File: src/rtl/pulse_merger_pkg.sv
// Shared types and helpers for the pulse merger: FSM state encoding and the
// saturating up/down step used by the per-channel pending counters.
package pulse_merger_pkg;

  typedef enum logic [1:0] {
    ST_IDLE  = 2'd0,
    ST_PULSE = 2'd1,
    ST_GAP   = 2'd2
  } state_t;

  // Saturating add of (+inc -dec) to cnt, clamped to [0, max_val].
  // inc and dec together cancel, so a saturated count with a simultaneous
  // grant and new pulse stays at max_val.
  function automatic logic [31:0] sat_add(input logic [31:0] cnt,
                                          input logic        inc,
                                          input logic        dec,
                                          input logic [31:0] max_val);
    logic [31:0] res;
    res = cnt;
    if (inc && !dec) begin
      if (cnt < max_val) res = cnt + 32'd1;
    end else if (dec && !inc) begin
      if (cnt != 32'd0) res = cnt - 32'd1;
    end
    return res;
  endfunction

endpackage

File: src/rtl/pulse_merger_round_robin_arbiter.sv
// Combinational round-robin arbiter. Searches from last+1 (mod CHANNELS)
// upward and grants the first requesting channel.
// Handshake: grant_valid is high exactly when enable is high and at least one
// req bit is set; grant is then one-hot and grant_idx names that bit. With
// grant_valid low, grant is all zero and grant_idx is zero.
module round_robin_arbiter
  import pulse_merger_pkg::*;
#(
  parameter int CHANNELS    = 4,
  parameter int INDEX_WIDTH = 2
) (
  input  logic [CHANNELS-1:0]    req,
  input  logic [INDEX_WIDTH-1:0] last,
  input  logic                   enable,
  output logic [CHANNELS-1:0]    grant,
  output logic [INDEX_WIDTH-1:0] grant_idx,
  output logic                   grant_valid
);

  // Rotating priority search starting one past the previous winner.
  always_comb begin : pick
    logic [INDEX_WIDTH-1:0] cand;
    grant       = '0;
    grant_idx   = '0;
    grant_valid = 1'b0;
    cand        = '0;
    for (int off = 1; off <= CHANNELS; off++) begin
      cand = INDEX_WIDTH'((int'(last) + off) % CHANNELS);
      if (enable && !grant_valid && req[cand]) begin
        grant[cand] = 1'b1;
        grant_idx   = cand;
        grant_valid = 1'b1;
      end
    end
  end

endmodule

File: src/rtl/pulse_merger.sv
// Merges per-channel pulse streams onto one output pulse line. Each channel
// queues pulses in a saturating pending counter; a round-robin scheduler
// drains them as one-cycle pulses separated by at least MIN_GAP low cycles,
// tagging each pulse with its source channel.
module pulse_merger
  import pulse_merger_pkg::*;
#(
  parameter int CHANNELS            = 4,
  parameter int PULSE_COUNTER_WIDTH = 3,
  parameter int MIN_GAP             = 1,
  localparam int INDEX_WIDTH        = $clog2(CHANNELS)
) (
  input  logic                   clock,
  input  logic                   reset,
  input  logic [CHANNELS-1:0]    pulse_in,
  input  logic                   clear,
  output logic                   pulse_out,
  output logic [INDEX_WIDTH-1:0] pulse_index,
  output logic [CHANNELS-1:0]    busy,
  output logic                   pending
);

  localparam int W     = PULSE_COUNTER_WIDTH;
  localparam int GAP_W = (MIN_GAP > 1) ? $clog2(MIN_GAP) : 1;
  localparam logic [W-1:0]           CNT_MAX   = '1;
  localparam logic [GAP_W-1:0]       GAP_LOAD  = GAP_W'(MIN_GAP - 1);
  localparam logic [INDEX_WIDTH-1:0] LAST_INIT = INDEX_WIDTH'(CHANNELS - 1);

  // Registered state
  state_t                 state_q, state_d;
  logic [GAP_W-1:0]       gap_q, gap_d;
  logic [INDEX_WIDTH-1:0] last_q, last_d;
  logic                   pulse_out_q, pulse_out_d;
  logic [INDEX_WIDTH-1:0] pulse_index_q, pulse_index_d;
  logic [W-1:0]           count_q [CHANNELS];
  logic [W-1:0]           count_d [CHANNELS];

  // Scheduler signals
  logic [CHANNELS-1:0]    req;
  logic [CHANNELS-1:0]    grant;
  logic [INDEX_WIDTH-1:0] grant_idx;
  logic                   grant_valid;
  logic                   grant_window;
  logic                   grant_enable;

  // A grant may only be issued from IDLE or on the final gap cycle, and
  // never in a cycle where clear is flushing the counters.
  assign grant_window = (state_q == ST_IDLE) ||
                        ((state_q == ST_GAP) && (gap_q == '0));
  assign grant_enable = grant_window && !clear;

  // Requests include this cycle's input so a fresh pulse can win immediately.
  always_comb begin
    req = '0;
    for (int i = 0; i < CHANNELS; i++) begin
      req[i] = (count_q[i] != '0) || pulse_in[i];
    end
  end

  round_robin_arbiter #(
    .CHANNELS    (CHANNELS),
    .INDEX_WIDTH (INDEX_WIDTH)
  ) u_arb (
    .req         (req),
    .last        (last_q),
    .enable      (grant_enable),
    .grant       (grant),
    .grant_idx   (grant_idx),
    .grant_valid (grant_valid)
  );

  // Next pending counts: clear wins; otherwise +pulse -grant with saturation.
  always_comb begin
    for (int i = 0; i < CHANNELS; i++) begin
      count_d[i] = '0;
      if (!clear) begin
        count_d[i] = W'(sat_add(32'(count_q[i]), pulse_in[i], grant[i],
                                32'(CNT_MAX)));
      end
    end
  end

  // Round-robin pointer follows the most recent winner.
  always_comb begin
    last_d = last_q;
    if (grant_valid) last_d = grant_idx;
  end

  // FSM next state: IDLE -> PULSE on grant, PULSE -> GAP, GAP counts down and
  // on its last cycle either re-grants into PULSE or falls back to IDLE.
  always_comb begin
    state_d       = state_q;
    gap_d         = gap_q;
    pulse_out_d   = 1'b0;
    pulse_index_d = '0;
    unique case (state_q)
      ST_IDLE: begin
        if (grant_valid) state_d = ST_PULSE;
      end
      ST_PULSE: begin
        state_d = ST_GAP;
        gap_d   = GAP_LOAD;
      end
      ST_GAP: begin
        if (gap_q == '0) begin
          state_d = grant_valid ? ST_PULSE : ST_IDLE;
        end else begin
          gap_d = gap_q - 1'b1;
        end
      end
      default: state_d = ST_IDLE;
    endcase
    // A grant only happens where the FSM moves into PULSE, so the registered
    // pulse outputs track the PULSE state exactly.
    if (grant_valid) begin
      pulse_out_d   = 1'b1;
      pulse_index_d = grant_idx;
    end
  end

  // FSM state, gap counter and registered pulse outputs.
  always_ff @(posedge clock) begin
    if (reset) begin
      state_q       <= ST_IDLE;
      gap_q         <= '0;
      pulse_out_q   <= 1'b0;
      pulse_index_q <= '0;
    end else begin
      state_q       <= state_d;
      gap_q         <= gap_d;
      pulse_out_q   <= pulse_out_d;
      pulse_index_q <= pulse_index_d;
    end
  end

  // Pending counters and round-robin pointer.
  always_ff @(posedge clock) begin
    if (reset) begin
      last_q <= LAST_INIT;
      for (int i = 0; i < CHANNELS; i++) count_q[i] <= '0;
    end else begin
      last_q <= last_d;
      for (int i = 0; i < CHANNELS; i++) count_q[i] <= count_d[i];
    end
  end

  // Status: busy flags saturated counters, pending flags any outstanding work.
  always_comb begin
    busy    = '0;
    pending = pulse_out_q;
    for (int i = 0; i < CHANNELS; i++) begin
      busy[i] = (count_q[i] == CNT_MAX);
      if (count_q[i] != '0) pending = 1'b1;
    end
  end

  assign pulse_out   = pulse_out_q;
  assign pulse_index = pulse_index_q;

endmodule

File: config.mk
export PLATFORM = ihp-sg13g2
export DESIGN_NAME = pulse_merger
export DESIGN_NICKNAME = d
export VERILOG_FILES = /design/src/rtl/pulse_merger_pkg.sv /design/src/rtl/pulse_merger_round_robin_arbiter.sv /design/src/rtl/pulse_merger.sv
export SDC_FILE = /design/constraint.sdc
export NUM_CORES = 1
export LEC_CHECK = 0
export ABC_AREA = 1
export BUFFER_PORTS_ARGS = -buffer_cell sg13g2_buf_4
export CAP_MARGIN = 10
export CELL_PAD_IN_SITES_DETAIL_PLACEMENT = 0
export CELL_PAD_IN_SITES_GLOBAL_PLACEMENT = 1
export CORE_UTILIZATION = 45
export CTS_CLUSTER_DIAMETER = 80
export DETAILED_ROUTE_END_ITERATION = 10
export HOLD_SLACK_MARGIN = 0.02
export MAX_ROUTING_LAYER = Metal4
export PLACE_DENSITY = 0.77
export SLEW_MARGIN = 15
export SYNTH_ARGS = -nofsm -noshare
export SYNTH_HDL_FRONTEND = slang
export SYNTH_SLANG_ARGS = --single-unit
File: constraint.sdc
create_clock -name clock -period 2.3 [get_ports clock]
set_input_delay 0.69 -clock clock [delete_from_list [all_inputs] [get_ports clock]]
set_output_delay 0.69 -clock clock [all_outputs]
set_load 0.005 [all_outputs]
==> flow_summary.yaml, run 1 <==
place:
  dpl.hpwl_um: 3760
  buffer_ports.inserted: 14
  place.detailed.instances: 235
  place_congestion: 0.601
power_and_ir_drop:
  power.total_w: 0.00138
  p_per_area_nw_per_um2: 471
  ir_worst_vdd_mv: 10.6
  cellLeakagePower_nw: 165
floorplan:
  boundaryPins: 15
  fp.dieArea_sq_um: 12300
  core.rowCount: 19
  die_width_um: 111
  die_height_um: 111
  coreArea_sq_um: 5450
  tap_cells: 0
  initial_utilization_pct: 47.9
setup_path:
  category_of_the_worst_setup_path_launch_point: "input pin"
  critPathCaptureType: "flop"
  crit_type: "in2reg"
  worstPathRequired_ns: 2.36
  worstPathArrival_ns: 2.05
  worst-path-max-fanout: 6
clocking:
  cts_setup_buffers: 0
  cts_htree_levels: 2
  cts-buffers-inserted: 5
  postCtsHoldBufs: 0
  clkLatencyLatePin_ns: 0.19
  clock_path_buffers: 2
  sink_count: 18
  cts_tree: "built"
  cts_root_buf: "buf_4"
  clock_pin_transition_on_the_worst_setup_and_hold_timing_paths_ns: 0.04
  ctsResizeCount: 0
timing:
  drv_fanout: 0
  report.final.hold_viol_count: 0
  setup-violations-final: 0
  setup_tns_ns: 0
  slew_headroom_pct: 89.6
  grt_setup_unrepaired: "false"
  layout_worst_path_cycle_share_pct: 86.4
  timing.hold.ws_ns: 0.305
  worst_pin_slew_ns: 0.260
  achievable-frequency_mhz: 503
  fin_skew_ns: 0.00531
  final_max_slew_viol_count: 0
  finalCriticalPeriod_ns: 1.99
grt:
  grt_max_degree: 9
  number_of_antenna_violations_at_the_first_check_in_global_routing: 0
  grt_pass1_vias: 1364
  globalRouteOverflowTotal: 0
  grt_usage_pct: 7.99
  grt_pass1_wl_um: 7770
synth:
  synth_seq_area_share_pct: 33.8
  synth.top_cells.by_area: "dfrbpq_1, nand2_1, nand3_1"
  synth.distinct_cells: 26
  synth_ff_type: "dfrbpq_1"
  yosys.area.top_type_share_pct: 33.8
  ys.warnings.count: 1
  multiplexer_fraction_of_the_synthesized_cell_area_pct: 0
  yosys_register_bits: 18
  synth_comb_area_leader: "simple AND/OR/NAND/NOR gates"
  yosys.area_share.simple_pct: 40.6
  syn_area_sq_um: 2610
  synth-compound-area-share_pct: 13.2
  mapped_cells: 204
  yosys.area_share.xor_xnor_pct: 2.23
  yosys.area.top_type: "dfrbpq_1"
  synth.avg_cell_area_sq_um: 12.8
finish:
  nNetsFinal: 249
  final-instance-count-excl-fill: 242
  syn_to_final_growth_pct: 12.5
  mostFrequentLayoutCell: "nand2_1"
  n_fill_cell: 347
  share_of_the_core_filled_with_cells_in_the_final_layout_pct: 53.9
  antenna_cells_inserted: 0
  layout_common_cells: "nand2_1, nand3_1, inv_1"
  final_layout_size_suffix_gt1_share_pct: 19.4
detailed_routing:
  drt_drc_violations_left: 0
  drt_pass1_iterations: 4
  routed-via-count: 1391
  routed_via_density: 5.75
  wl_per_cell_um: 19.1
  post_detailed_route_count_of_antenna_violating_nets: 0
  drt-total-wl_um: 4630
  first_iter_violations: 123
min_path:
  hold_path.class: "reg2reg"
run:
  maxCapViolCount: 0
outcome:
  run_status: "complete, no violations"
-- synthesized netlist by cell type, types with 2 or more instances --
cell and instances:
a21oi_2 3, nor2b_2 3, xnor2_1 3, nand3_1 26
o21ai_1 13, buf_16 2, inv_1 20, a21oi_1 16
dfrbpq_1 18, nand2_2 5, nor2_2 8, nand2_1 39
nand4_1 9, inv_2 2, nor2_1 19, nor2b_1 4
nand2b_2 5
-- power breakdown --
part / internal (W) / switching (W) / total (W)
clock network: 0.0000824 / 0.0000730 / 0.000156
registers: 0.000533 / 0.0000411 / 0.000574
logic: 0.000252 / 0.000399 / 0.000651
total: 0.000867 / 0.000514 / 0.00138
-- cell families (layout without fill, tap and decap cells) --
family	count (synthesis)	in the layout
compound gates	35	35
xor+xnor	4	4
buf+inv	27	48
flops	18	18
other cells	1	18
simple gates	119	119
-- final timing paths --
| path | endpoint | depth (start not counted) | start | slack (ns) |
|---|---|---|---|---|
| setup / recovery | count_q[3][2] | 15 | pulse_in[1] | 0.31 |
| hold / removal | count_q[0][2] | 2 | count_q[0][2] | 0.30 |
| setup reg to reg | count_q[3][2] | 14 | last_q[0] | 0.50 |
| hold reg to reg | count_q[0][2] | 2 | count_q[0][2] | 0.30 |
-- flip-flops by register name (all words and copies together), names as in the netlist --
| signal | count |
|---|---|
| count_q | 12 |
| last_q | 2 |
| pulse_index | 2 |
| pulse_out | 1 |
| state_q | 1 |
-- through the flow --
| stage | instance area (sq um) | setup slack, ns |
|---|---|---|
| 4_1_cts | 2930 | 0.335 |
| 3_3_place_gp | 2850 | 0.192 |
| 3_5_place_dp | 2850 | 0.137 |
| 6_report | 2930 | 0.313 |
| 5_1_grt | 2930 | 0.157 |
| 2_1_floorplan | 2730 | 0.422 |
-- metal layers --
layer   wire (um)  vias up  GRT usage [%]  part of all wire, %
Metal5          0        -              -                    0
Metal4        188        0              0                  4.1
Metal3       2050       39           8.71                   44
Metal2       2390      608           15.0                   52
Metal1          -      744              -                    -
-- worst max-delay path: stages --
cell and delay (ns):
buf_4 0.06, inv_1 0.07, nand3_1 0.10, nand2_1 0.07, nand3_1 0.11, nand2_1 0.09, nor2b_2 0.06, a21oi_2 0.10
nand2_2 0.08, nor2b_2 0.12, nand2b_2 0.10, a21oi_1 0.09, nand2b_2 0.13, a21oi_1 0.09, nor2_1 0.08
-- final cells by class --
cell class	instances	area (sq um)	area share (%)
Clock inverter	2	10.9	0.371
Clock buffer	5	72.6	2.47
Multi-Input combinational cell	158	1460	49.8
Timing Repair Buffer	17	225	7.67
Tie cell	18	131	4.45
Inverter	24	152	5.19
Sequential cell	18	882	30.1
No activity file was read; power rests on OpenSTA's default activity.
==> inputs of run 2 (changes only) <==
--- a/config.mk
+++ b/config.mk
@@ -15,7 +15,7 @@
 export DETAILED_ROUTE_END_ITERATION = 10
 export HOLD_SLACK_MARGIN = 0.02
 export MAX_ROUTING_LAYER = Metal4
-export PLACE_DENSITY = 0.77
+export PLACE_DENSITY_LB_ADDON = 0.2
 export SLEW_MARGIN = 15
 export SYNTH_ARGS = -nofsm -noshare
 export SYNTH_HDL_FRONTEND = slang
==> run 2 against run 1 <==
  * Cell area stayed put
  * Fmax is 0.22% higher
  * First-iteration DRC count is 12% lower
  * Largest power group unchanged
  * Critical endpoint unchanged
  * Cell count stayed put
==> flow_summary.yaml, run 2 (same netlist as run 1, synthesis figures left out) <==
outcome:
  run_status: "complete, no violations"
place:
  place_congestion: 0.627
  worst_setup_slack_before_clock_tree_synthesis_ns: 0.143
  dpl.hpwl_um: 3740
  buffer_ports.inserted: 14
clocking:
  cts-buffers-inserted: 5
  ctsResizeCount: 0
  cts_tree: "built"
  cts_setup_buffers: 0
  clkLatencyLatePin_ns: 0.19
  clock_pin_transition_on_the_worst_setup_and_hold_timing_paths_ns: 0.05
  cts_root_buf: "buf_4"
  cts_htree_levels: 2
  postCtsHoldBufs: 0
  clock_path_buffers: 2
  sink_count: 18
setup_path:
  critical-path-top-delay-family: "simple AND/OR/NAND/NOR gates"
  critical_path_cell_count: 16
  r2r-start: "last_q[0]"
  worst-path-max-fanout: 6
  critPathSlowestCell: "nand2b_2"
  cp_cell_sequence: "buf_4 -> inv_1 -> nand3_1 -> nand2_1 -> nand3_1 -> nand2_1 -> nor2b_2 -> a21oi_2 -> nand2_2 -> nor2b_2 -> nand2b_2 -> a21oi_1 -> nand2b_2 -> nand3_1 -> nand2_1 -> nor2_1"
  critPathCaptureType: "flop"
  reg2reg_setup_slack_ns: 0.51
  category_of_the_worst_setup_path_launch_point: "input pin"
  worst_path_largest_cell_delay_ns: 0.14
  worst_r2r_endpoint: "count_q[3][2]"
  worstPathRequired_ns: 2.38
  worst-path-buf-inv: 2
  worstPathArrival_ns: 2.07
  critical_path_destination: "count_q[3][2]"
  reg2regPathDepth: 14
  crit_type: "in2reg"
  critPathLaunch: "pulse_in[1]"
finish:
  flip_flop_count_of_the_largest_register_after_layout: 12
  antenna_cells_inserted: 0
  final_layout_size_suffix_gt1_share_pct: 19.4
  nNetsFinal: 249
  mostFrequentLayoutCell: "nand2_1"
  n_fill_cell: 331
  layout.area.seq_sq_um: 882
  area_occupied_by_multi_input_gates_sq_um: 1460
  register_containing_the_most_flip_flops_in_the_final_layout: "count_q"
  layout_common_cells: "nand2_1, nand3_1, inv_1"
  syn_to_final_growth_pct: 12.5
timing:
  setup-violations-final: 0
  slew_headroom_pct: 84.3
  report.final.hold_viol_count: 0
  layout_worst_path_cycle_share_pct: 86.2
  achievable-frequency_mhz: 504
  grt_setup_unrepaired: "false"
  worst_pin_slew_ns: 0.395
  drv_fanout: 0
  fin_skew_ns: 0.00859
  setup_tns_ns: 0
  fin_ws_ns: 0.317
  finalCriticalPeriod_ns: 1.98
  final_max_slew_viol_count: 0
floorplan:
  die_height_um: 111
  fp.dieArea_sq_um: 12300
  die_width_um: 111
  boundaryPins: 15
  tap_cells: 0
  coreArea_sq_um: 5450
  initial_utilization_pct: 47.9
  core.rowCount: 19
run:
  maxCapViolCount: 0
detailed_routing:
  drt_pass1_iterations: 4
  routed-via-count: 1366
  drt_drc_violations_left: 0
  post_detailed_route_count_of_antenna_violating_nets: 0
  routed_via_density: 5.64
  first_iter_violations: 108
  drt-total-wl_um: 4570
  wl_per_cell_um: 18.9
power_and_ir_drop:
  cellLeakagePower_nw: 168
  p_per_area_nw_per_um2: 471
  ir_worst_vdd_mv: 2.67
min_path:
  hold_path.class: "reg2reg"
grt:
  grt_usage_pct: 7.88
  number_of_antenna_violations_at_the_first_check_in_global_routing: 0
  grt_max_degree: 9
  globalRouteOverflowTotal: 0
  grt_pass1_vias: 1410
  grt_pass1_wl_um: 7930
## run 2: cell counts in the layout (fill, tap and decap cells not counted)
No cell type changed its count.
## run 2: worst min path at each step
| stage | start | end | slack (ns) | cells past startpoint |
|---|---|---|---|---|
| 2_1_floorplan | count_q[3][2] | count_q[3][2] | 0.28 | 2 |
| 3_3_place_gp | count_q[3][2] | count_q[3][2] | 0.29 | 2 |
| 3_5_place_dp | count_q[0][2] | count_q[0][2] | 0.29 | 2 |
| 4_1_cts | count_q[2][2] | count_q[2][2] | 0.31 | 2 |
| 5_1_grt | count_q[0][2] | count_q[0][2] | 0.32 | 2 |
| 6_report | count_q[2][2] | count_q[2][2] | 0.31 | 2 |
## run 2: cell type report
type	instances	area share [%]
inverter	24	5.19
timing repair buffer	17	7.67
multi-input combinational	158	49.8
clock buffer	5	2.47
clock inverter	2	0.371
tie	18	4.45
sequential	18	30.1
## run 2: layer usage
layer	GRT usage [%]	vias to the layer above	wire, um
Metal5	-	-	0
Metal4	0	0	84
Metal3	8.45	24	1930
Metal2	15.0	593	2560
Metal1	-	749	-
## run 2: tightest hold or removal path: cells and delay by family, from the launching register on
family / cells / cell delay (ns)
AO/OA/AOI/OAI: 1 / 0.05
flip-flops: 1 / 0.19
AND/OR/NAND/NOR: 1 / 0.04
## run 2: per-stage QoR
step           hold WS [ns]  util [%]  std cells  total power (W)  cell area, sq um
3_3_place_gp          0.289      52.3        235          0.00121              2850
3_5_place_dp          0.295      52.3        235          0.00122              2850
2_1_floorplan         0.276         -        221          0.00111              2730
6_report              0.305      53.9        242          0.00138              2930
4_1_cts               0.308      53.9        242          0.00139              2930
5_1_grt               0.318      53.9        242          0.00149              2930
## run 2: power breakdown
part           total (W)  internal, W  switching (W)
clock network   0.000161    0.0000826      0.0000783
logic           0.000646     0.000252       0.000394
registers       0.000575     0.000532      0.0000425
==> inputs of run 3 (changes only) <==
--- a/config.mk
+++ b/config.mk
@@ -19,4 +19,5 @@
 export SLEW_MARGIN = 15
 export SYNTH_ARGS = -nofsm -noshare
 export SYNTH_HDL_FRONTEND = slang
+export SYNTH_HIERARCHICAL = 1
 export SYNTH_SLANG_ARGS = --single-unit
==> run 3 against run 2 <==
  * Register-to-register slack hardly changed
  * First-iteration DRC count is 26% lower
  * Critical endpoint is now count_q[3][1]
  * Critical path depth is 2 higher
  * Clock power hardly changed
  * Largest cell class unchanged
  * Wire length is 0.70% higher
  * Largest power group unchanged
  * Sequential power is 3% higher
  * Cell count is 18% higher
==> flow_summary.yaml, run 3 <==
outcome:
  run_status: "complete, no violations"
synth:
  yosys_register_bits: 18
  synth.distinct_cells: 25
  yosys.area.top_type_share_pct: 31.4
  synth_seq_area_share_pct: 31.4
  mapped_cells: 241
  synth.top_cells.by_area: "dfrbpq_1, nand2_1, nand3_1"
  synth.avg_cell_area_sq_um: 11.7
  synth.most_common_cell: "nand2_1"
  syn_area_sq_um: 2810
  yosys.area.top_type: "dfrbpq_1"
  synth_ff_type: "dfrbpq_1"
  synth.cells.most_frequent: "nand2_1, nand3_1, inv_1, nor2_1"
  ys.warnings.count: 4
setup_path:
  category_of_the_worst_setup_path_launch_point: "input pin"
  worstPathRequired_ns: 2.37
  worstPathArrival_ns: 2.10
  critPathLaunch: "pulse_in[2]"
  r2r-start: "count_q[1][0]"
  cp_cell_sequence: "buf_4 -> inv_1 -> nand3_1 -> inv_1 -> nand2_1 -> nand2_1 -> nand2_2 -> nand3_1 -> buf_1 -> nand3_1 -> nand2_1 -> nor2_1 -> nand2_1 -> nor2_2 -> o21ai_1 -> nand2_2 -> nor2b_1 -> nor2_1"
  worst_path_largest_cell_delay_ns: 0.16
  critPathSlowestCell: "buf_1"
  critPathCaptureType: "flop"
  worst-path-max-fanout: 5
  crit_type: "in2reg"
  cp_common_cell: "nand2_1"
floorplan:
  fp.dieArea_sq_um: 13000
  die_height_um: 114
  coreArea_sq_um: 5950
  tap_cells: 0
  boundaryPins: 15
  core.rowCount: 20
  die_width_um: 114
  initial_utilization_pct: 47.2
power_and_ir_drop:
  p_per_area_nw_per_um2: 470
  power.total_w: 0.00151
  cellLeakagePower_nw: 175
  ir_worst_vdd_mv: 7.00
timing:
  fin_ws_ns: 0.276
  finalCriticalPeriod_ns: 2.02
  slew_headroom_pct: 86.0
  grt_setup_unrepaired: "false"
  fin_skew_ns: 0.00448
  layout_worst_path_cycle_share_pct: 88.0
  achievable-frequency_mhz: 494
  worst_pin_slew_ns: 0.352
  setup_tns_ns: 0
  drv_fanout: 0
  timing.hold.ws_ns: 0.263
  final_max_slew_viol_count: 0
  report.final.hold_viol_count: 0
  setup-violations-final: 0
detailed_routing:
  wl_per_cell_um: 16.2
  routed_via_density: 5.28
  metal4_wirelength_um: 164
  post_detailed_route_count_of_antenna_violating_nets: 0
  wirelength_metal2_um: 2460
  first_iter_violations: 80
  drt_pass1_iterations: 4
  routed-via-count: 1504
  drt_drc_violations_left: 0
  wl_metal3_um: 1980
  drt-total-wl_um: 4610
grt:
  grt_pass1_vias: 1445
  number_of_antenna_violations_at_the_first_check_in_global_routing: 0
  grt_pass1_wl_um: 7820
  globalRouteOverflowTotal: 0
  grt_usage_pct: 7.59
  grt_max_degree: 9
finish:
  syn_to_final_growth_pct: 14.5
  register_containing_the_most_flip_flops_in_the_final_layout: "count_q"
  layout_common_cells: "nand2_1, nand3_1, inv_1"
  final_layout_size_suffix_gt1_share_pct: 16.8
  mostFrequentLayoutCell: "nand2_1"
  flip_flop_count_of_the_largest_register_after_layout: 12
  nNetsFinal: 292
  antenna_cells_inserted: 0
  final-instance-count-excl-fill: 285
clocking:
  ctsResizeCount: 0
  sink_count: 18
  cts_setup_buffers: 0
  cts_root_buf: "buf_4"
  postCtsHoldBufs: 0
  cts-buffers-inserted: 5
  cts_htree_levels: 2
  clock_path_buffers: 2
  cts_tree: "built"
  clkLatencyLatePin_ns: 0.19
  clock_pin_transition_on_the_worst_setup_and_hold_timing_paths_ns: 0.04
run:
  maxCapViolCount: 0
place:
  place_congestion: 0.576
  buffer_ports.inserted: 14
  worst_setup_slack_before_clock_tree_synthesis_ns: 0.0995
  place.detailed.instances: 278
  dpl.hpwl_um: 3820
min_path:
  hold_path.class: "reg2reg"
  min_from: "state_q[0]"
-- run 3: cell count changes after synthesis, moves of 6 or more --
cell / delta
nor2b_1: +9
nand4_1: -6
o21ai_1: -8
a21oi_1: -9
inv_1: +6
nand2_1: +19
nand2_2: +13
nor3_1: +7
-- run 3: layout make-up --
type	count	area (sq um)
tie cells	18	131
clock buffers	5	72.6
flip-flops and latches	18	882
fillers	404	2730
clock inverters	2	10.9
inverters	31	196
repair buffers	25	283
multi-input cells	186	1640
-- run 3: worst max-delay path, delay by kind of cell --
family	cells	cell delay, ns
buffers and inverters	4	0.31
and+or+nand+nor	13	1.01
AOI/OAI and AO/OA	1	0.08
-- run 3: per-stage QoR --
step	instance area (sq um)	util, %
floorplan	2930	-
global placement	3140	52.7
detailed placement	3140	52.7
CTS	3220	54.1
global route	3220	54.1
finish	3220	54.1
-- run 3: cells by family after synthesis --
| logic type | Yosys count | synth area share [%] |
|---|---|---|
| AND/OR/NAND/NOR | 165 | 50.0 |
| buffers and inverters | 36 | 9.88 |
| flip-flops | 18 | 31.4 |
| AO/OA/AOI/OAI | 12 | 3.87 |
| XOR/XNOR | 9 | 4.65 |
| other | 1 | 0.258 |
-- run 3: where the power goes --
group	internal [W]	total (W)	switching, W
combinational	0.000318	0.000763	0.000445
sequential	0.000535	0.000591	0.0000566
clock	0.0000825	0.000158	0.0000756
-- run 3: worst paths after layout --
path                                 endpoint  slack (ns)  depth (start not counted)
worst max register to register  count_q[0][0]        0.51                         20
worst min register to register     state_q[0]        0.26                          1
worst min-delay path               state_q[0]        0.26                          1
worst max-delay path            count_q[3][1]        0.28                         18
-- run 3: metal layers --
layer,GRT usage (%),share of wire [%]
Metal3,8.16,43
Metal5,-,0
Metal4,0,3.6
Metal2,14.4,53
